--- src/rtl/booth_operand_issuer.sv ---
// booth_operand_issuer: operand FIFO and issue sequencer in front of booth_multiplier.
// Operand pairs are queued, issued one at a time with a single-cycle start pulse,
// and each product is held on a valid/ready result stream until it is taken.
// Optional watchdog: define BOOTH_ISSUER_TIMEOUT_EN to abort multiplies that never finish.
module booth_operand_issuer #(
  parameter int WIDTH_INPUT    = 16,
  parameter int WIDTH_OUTPUT   = 32,
  parameter int FIFO_DEPTH     = 4,
  parameter int TIMEOUT_CYCLES = 20
) (
  input  logic                          clk,
  input  logic                          reset,
  input  logic                          op_valid,
  output logic                          op_ready,
  input  logic [WIDTH_INPUT-1:0]        op_a,
  input  logic [WIDTH_INPUT-1:0]        op_b,
  output logic [WIDTH_INPUT-1:0]        mul_in_a,
  output logic [WIDTH_INPUT-1:0]        mul_in_b,
  output logic                          mul_valid_in,
  input  logic                          mul_valid_out,
  input  logic [WIDTH_OUTPUT-1:0]       mul_product,
  output logic                          res_valid,
  input  logic                          res_ready,
  output logic [WIDTH_OUTPUT-1:0]       res_product,
  output logic [$clog2(FIFO_DEPTH):0]   fifo_count,
  output logic                          busy,
  output logic                          timeout_err
);

  localparam int PTR_W = $clog2(FIFO_DEPTH);
  localparam int CNT_W = PTR_W + 1;

  localparam logic [1:0] ST_IDLE  = 2'd0;
  localparam logic [1:0] ST_ISSUE = 2'd1;
  localparam logic [1:0] ST_WAIT  = 2'd2;

  // Catch illegal parameter combinations at elaboration
  if (WIDTH_OUTPUT != 2 * WIDTH_INPUT) begin : g_bad_width
    $error("booth_operand_issuer: WIDTH_OUTPUT must be 2*WIDTH_INPUT");
  end
  if ((FIFO_DEPTH < 2) || ((1 << PTR_W) != FIFO_DEPTH)) begin : g_bad_depth
    $error("booth_operand_issuer: FIFO_DEPTH must be a power of two >= 2");
  end
  if (TIMEOUT_CYCLES < 1) begin : g_bad_timeout
    $error("booth_operand_issuer: TIMEOUT_CYCLES must be >= 1");
  end

  logic [1:0]              state_q, state_d;
  logic [WIDTH_INPUT-1:0]  fifo_a_q [FIFO_DEPTH];
  logic [WIDTH_INPUT-1:0]  fifo_b_q [FIFO_DEPTH];
  logic [PTR_W-1:0]        wr_ptr_q, wr_ptr_d;
  logic [PTR_W-1:0]        rd_ptr_q, rd_ptr_d;
  logic [CNT_W-1:0]        count_q, count_d;
  logic [WIDTH_INPUT-1:0]  mul_in_a_q, mul_in_a_d;
  logic [WIDTH_INPUT-1:0]  mul_in_b_q, mul_in_b_d;
  logic                    res_valid_q, res_valid_d;
  logic [WIDTH_OUTPUT-1:0] res_product_q, res_product_d;
  logic                    push;
  logic                    pop;
  logic                    capture;
  logic                    slot_free;
  logic                    wd_expire;

  assign op_ready  = reset && (count_q != CNT_W'(FIFO_DEPTH));
  assign push      = op_valid && op_ready;
  assign slot_free = !res_valid_q || res_ready;

  // Issue sequencer: pop into the operand registers, pulse start, wait for done
  always_comb begin
    state_d       = state_q;
    mul_in_a_d    = mul_in_a_q;
    mul_in_b_d    = mul_in_b_q;
    res_product_d = res_product_q;
    pop           = 1'b0;
    capture       = 1'b0;
    case (state_q)
      ST_IDLE: begin
        if ((count_q != '0) && slot_free) begin
          pop        = 1'b1;
          mul_in_a_d = fifo_a_q[rd_ptr_q];
          mul_in_b_d = fifo_b_q[rd_ptr_q];
          state_d    = ST_ISSUE;
        end
      end
      ST_ISSUE: begin
        state_d = ST_WAIT;
      end
      ST_WAIT: begin
        if (mul_valid_out) begin
          capture       = 1'b1;
          res_product_d = mul_product;
          state_d       = ST_IDLE;
        end else if (wd_expire) begin
          state_d = ST_IDLE;
        end
      end
      default: begin
        state_d = ST_IDLE;
      end
    endcase
    res_valid_d = res_valid_q;
    if (res_valid_q && res_ready) begin
      res_valid_d = 1'b0;
    end
    if (capture) begin
      res_valid_d = 1'b1;
    end
  end

  // FIFO pointer and occupancy bookkeeping
  always_comb begin
    wr_ptr_d = wr_ptr_q;
    rd_ptr_d = rd_ptr_q;
    count_d  = count_q;
    if (push) begin
      wr_ptr_d = wr_ptr_q + PTR_W'(1);
    end
    if (pop) begin
      rd_ptr_d = rd_ptr_q + PTR_W'(1);
    end
    case ({push, pop})
      2'b10:   count_d = count_q + CNT_W'(1);
      2'b01:   count_d = count_q - CNT_W'(1);
      default: count_d = count_q;
    endcase
  end

  // FIFO storage; contents are don't-care once the pointers are reset
  always_ff @(posedge clk) begin
    if (push) begin
      fifo_a_q[wr_ptr_q] <= op_a;
      fifo_b_q[wr_ptr_q] <= op_b;
    end
  end

  // Control and output registers with synchronous active-low reset
  always_ff @(posedge clk) begin
    if (!reset) begin
      state_q       <= ST_IDLE;
      wr_ptr_q      <= '0;
      rd_ptr_q      <= '0;
      count_q       <= '0;
      mul_in_a_q    <= '0;
      mul_in_b_q    <= '0;
      res_valid_q   <= 1'b0;
      res_product_q <= '0;
    end else begin
      state_q       <= state_d;
      wr_ptr_q      <= wr_ptr_d;
      rd_ptr_q      <= rd_ptr_d;
      count_q       <= count_d;
      mul_in_a_q    <= mul_in_a_d;
      mul_in_b_q    <= mul_in_b_d;
      res_valid_q   <= res_valid_d;
      res_product_q <= res_product_d;
    end
  end

`ifdef BOOTH_ISSUER_TIMEOUT_EN
  localparam int WD_W = $clog2(TIMEOUT_CYCLES + 1);

  logic [WD_W-1:0] wd_cnt_q, wd_cnt_d;
  logic            timeout_err_q, timeout_err_d;

  // Fires on the edge where the WAIT count would reach TIMEOUT_CYCLES
  assign wd_expire = (state_q == ST_WAIT) && (wd_cnt_q == WD_W'(TIMEOUT_CYCLES - 1));

  // Watchdog count restarts on WAIT entry; a product on the expiry edge wins
  always_comb begin
    wd_cnt_d      = wd_cnt_q;
    timeout_err_d = timeout_err_q;
    if (state_q == ST_ISSUE) begin
      wd_cnt_d = '0;
    end else if (state_q == ST_WAIT) begin
      wd_cnt_d = wd_cnt_q + WD_W'(1);
    end
    if (wd_expire && !mul_valid_out) begin
      timeout_err_d = 1'b1;
    end
  end

  // Watchdog registers; the error flag is sticky until reset
  always_ff @(posedge clk) begin
    if (!reset) begin
      wd_cnt_q      <= '0;
      timeout_err_q <= 1'b0;
    end else begin
      wd_cnt_q      <= wd_cnt_d;
      timeout_err_q <= timeout_err_d;
    end
  end

  assign timeout_err = timeout_err_q;
`else
  assign wd_expire   = 1'b0;
  assign timeout_err = 1'b0;
`endif

  assign mul_in_a     = mul_in_a_q;
  assign mul_in_b     = mul_in_b_q;
  assign mul_valid_in = (state_q == ST_ISSUE);
  assign res_valid    = res_valid_q;
  assign res_product  = res_product_q;
  assign fifo_count   = count_q;
  assign busy         = (state_q != ST_IDLE);

endmodule

--- config.mk ---
export PLATFORM = asap7
export DESIGN_NAME = booth_operand_issuer
export DESIGN_NICKNAME = d
export VERILOG_FILES = /design/src/rtl/booth_operand_issuer.sv
export SDC_FILE = /design/constraint.sdc
export NUM_CORES = 1
export LEC_CHECK = 0
export BUFFER_PORTS_ARGS = -buffer_cell BUFx2_ASAP7_75t_R
export CAP_MARGIN = 40
export CELL_PAD_IN_SITES_DETAIL_PLACEMENT = 0
export CELL_PAD_IN_SITES_GLOBAL_PLACEMENT = 1
export CORE_MARGIN = 0.75
export CORE_UTILIZATION = 47
export CORNER = WC
export CTS_BUF_LIST = BUFx2_ASAP7_75t_R
export DETAILED_ROUTE_END_ITERATION = 16
export PLACE_DENSITY_LB_ADDON = 0.1
export RECOVER_POWER = 25
export SYNTH_ARGS = -nofsm -noshare
export SYNTH_HDL_FRONTEND = slang
export SYNTH_SLANG_ARGS = --single-unit
--- constraint.sdc ---
# times in ps, capacitances in fF
create_clock -name clk -period 513 [get_ports clk]
set_input_delay 102.6 -clock clk [delete_from_list [all_inputs] [get_ports clk]]
set_output_delay 102.6 -clock clk [all_outputs]
set_load 1 [all_outputs]
==> summary.txt <==
Synthesis
  • Dominant cell type by area after synthesis: DFFHQNx1
  • Share of the synthesized area in the top cell type: 42.7%
  • Share of synthesized registers carrying an async set or reset: 0%
  • Post-Syn Area: 138 sq um
  • Post-synthesis sequential area ratio: between 40% and 50%
  • Avg Inst Size Synth: between 0.1 and 0.15 sq um
  • Top post-synthesis cells by count: INVx1 (204), DFFHQNx1 (202), AND3x1 (134), OA211x2 (131), NAND2x1 (102)
  • Yosys synthesis warning count: 1
  • Syn_nets: between 1,000 and 1,500
  • Cell count after synthesis: approximately 1,100
  • Synth cell types: 27
  • Primary FF master, synth: DFFHQNx1
  • Synthesis-stage register bit count: 202
  • Area contributors post-synth: DFFHQNx1 (43%), OA211x2 (11%), AND3x1 (8.5%)
  • Most numerous cell in the Yosys netlist: INVx1

Routing
  • Vias per cell: 6.90
  • Avg WL per Cell: 2.06 um
  • Via count: between 9,000 and 10,000
  • Antenna-violating nets left: 0
  • Initial DRC Count: approximately 180
  • Remaining DRCs: 0
  • Drt first pass iters: 3
  • Total Wirelength: 2830 um

Layout
  • Fin cells: about 1,400
  • Synthesis-to-layout area growth: 7.13%
  • Diode count: 0
  • Layout cell share with drive strength beyond 1: between 40% and 50%
  • Design Area, Final: between 100 and 150 sq um
  • Filler cells: around 1,700
  • Fin nets: approximately 1,300
  • Core Util, Final: just over 50%

GRT
  • Largest net degree at the start of global routing: 79
  • GRT Overall Usage: between 9 and 10%
  • Gr ovfl total: 0
  • First-pass GRT wire length: roughly 4300 um
  • Vias in the first global route: ~8,300

Timing
  • Clk_skew: ~16 ps
  • Relative slew margins: between 7 and 8%
  • Setup violations, final: 0
  • Setup TNS: 0 ps
  • Worst Hold Slack: approximately 18 ps
  • Hold Violations, Final: 0
  • RSZ-0062 raised after global routing: false
  • Fin. max-slew vios: 0
  • Worst-Margin Slew: 295 ps
  • Post-layout min period: slightly below 500 ps
  • Achievable Freq: about 2.1 GHz
  • Final worst slack: 31.7 ps
  • Tcrit/Tclk final: between 90% and 100%

Worst setup path
  • CP cell instances: NAND2x2, OA21x2, BUFx2
  • Crit Path Category: reg -> out
  • Setup crit end kind: output port
  • Slowest stage delay, CP: roughly 120 ps
  • Startpoint types: flip-flop
  • Critical Path AT: approximately 380 ps
  • Slowest cell on crit path: DFFHQNx2
  • Crit-path max FO: 7
  • Worst EP required: 410 ps

Power
  • Leakage power: around 1900 nW
  • P per Cell Area: about 7900 nW/um^2
  • Peak VDD IR: around 2.5 mV
  • Total power: approximately 1.2 mW

Status
  • Status: finished, final reports clean

Clock tree
  • Clk slew on worst S/H paths: approximately 42 ps
  • Root buffer cell: BUFx2
  • Total clock sinks: between 200 and 250
  • # H-tree levels: 2
  • Latest clock arrival within the worst-skew pair: around 140 ps
  • CTS tree: built
  • Longest Clk Path Bufs: 3
  • Num CTS Buffers: 39

Placement
  • Gpl congestion: approximately 0.55
  • Dpl cells: 1,262
  • Port Buffer Count: ~140
  • Placed cell area: around 140 sq um
  • Post-DP HPWL: 1710 um
  • Post-place setup slack: 63.3 ps

Job
  • Count of max-cap constraint violations: 0

Floorplan
  • Row count: 63
  • Die X: 18.6 um
  • Top Ports: between 100 and 150
  • Die area: roughly 350 sq um
  • Starting density of the core: a little under half
  • Die H: between 15 and 20 um
  • Core ar.: 291 sq um

Min path
  • Hold Path Class: in -> reg
==> where the power goes <==
group          total [mW]  switching, mW  internal (mW)  leakage [nW]
combinational       0.405          0.190          0.214          1260
clock               0.235          0.135         0.0995          65.9
sequential          0.528         0.0366          0.491           560
==> final cells by class <==
cell class	instances	area, sq um	share of cell area (%)
Tap cell	126	3.67	2.48
Clock inverter	6	0.365	0.246
Sequential cell	202	59.0	39.9
Timing Repair Buffer	208	15.8	10.7
Tie cell	1	0.0437	0.0296
Inverter	205	9.03	6.10
Clock buffer	65	4.74	3.20
Multi-Input combinational cell	562	55.2	37.3
==> registers in the layout (all words and copies together), names as in the netlist <==
register,flops
wr_ptr_q,2
mul_in_b,16
state_q,2
rd_ptr_q,2
fifo_a_q,64
res_product,32
fifo_count,3
res_valid,1
fifo_b_q,64
mul_in_a,16
==> path summary, 6_finish.rpt <==
| path | startpoint | end | slack (ps) | cells after the start |
|---|---|---|---|---|
| max | fifo_count[0] | op_ready | 32 | 3 |
| min | op_b[4] | fifo_b_q[3][4] | 18 | 3 |
| max reg2reg | fifo_count[0] | mul_in_b[10] | 39 | 6 |
| min reg2reg | fifo_b_q[3][7] | fifo_b_q[3][7] | 96 | 2 |
==> cells by family (layout without fill, tap and decap cells) <==
logic type / after synthesis / after routing / synth area share [%]
flops: 202 / 202 / 42.7
other cells: 1 / 1 / 0.0317
xor+xnor: 2 / 2 / 0.232
simple gates: 290 / 290 / 18.9
compound gates: 270 / 270 / 21.0
buf+inv: 354 / 484 / 17.2
==> worst max-delay path: cells and delay by family (launching register included) <==
family | cells | cell delay [ps]
buffers and inverters | 1 | 30
DFF | 1 | 124
and+or+nand+nor | 1 | 41
AOI/OAI and AO/OA | 1 | 41
==> routing by layer <==
layer,GRT usage [%],wire [um],vias to the layer above
M7,0,0,-
M4,2.90,261,94
M5,2.33,78,0
M3,17.3,1210,458
M1,-,-,3812
M2,25.2,1270,5118
M6,0,0,0
==> cell usage in the layout (no fill, tap or decap) <==
master / instances
BUFx2: 256
INVx1: 203
DFFHQNx1: 197
AND3x1: 134
OA211x2: 131
NAND2x1: 102
AO21x2: 95
AO21x1: 36
OR3x1: 35
BUFx3: 7
OA21x2: 6
AND2x2: 5
NAND2x2: 5
INVx2: 5
BUFx6f: 5
BUFx5: 5
INVx3: 3
DFFHQNx3: 3
XNOR2x2: 2
AND5x1: 2
AND4x1: 2
OR2x2: 2
DFFHQNx2: 2
NAND3x1: 1
AND2x4: 1
OAI21x1: 1
OR4x2: 1
AOI21x1: 1
TIELOx1: 1
==> what timing repair did <==
item	4_1_cts	5_1_grt
gates resized for setup	0	2
endpoints found under the hold margin	12	36
setup endpoints to repair	0	2
hold buffers	12	29
setup buffers	0	1
No activity file was read; power rests on OpenSTA's default activity.
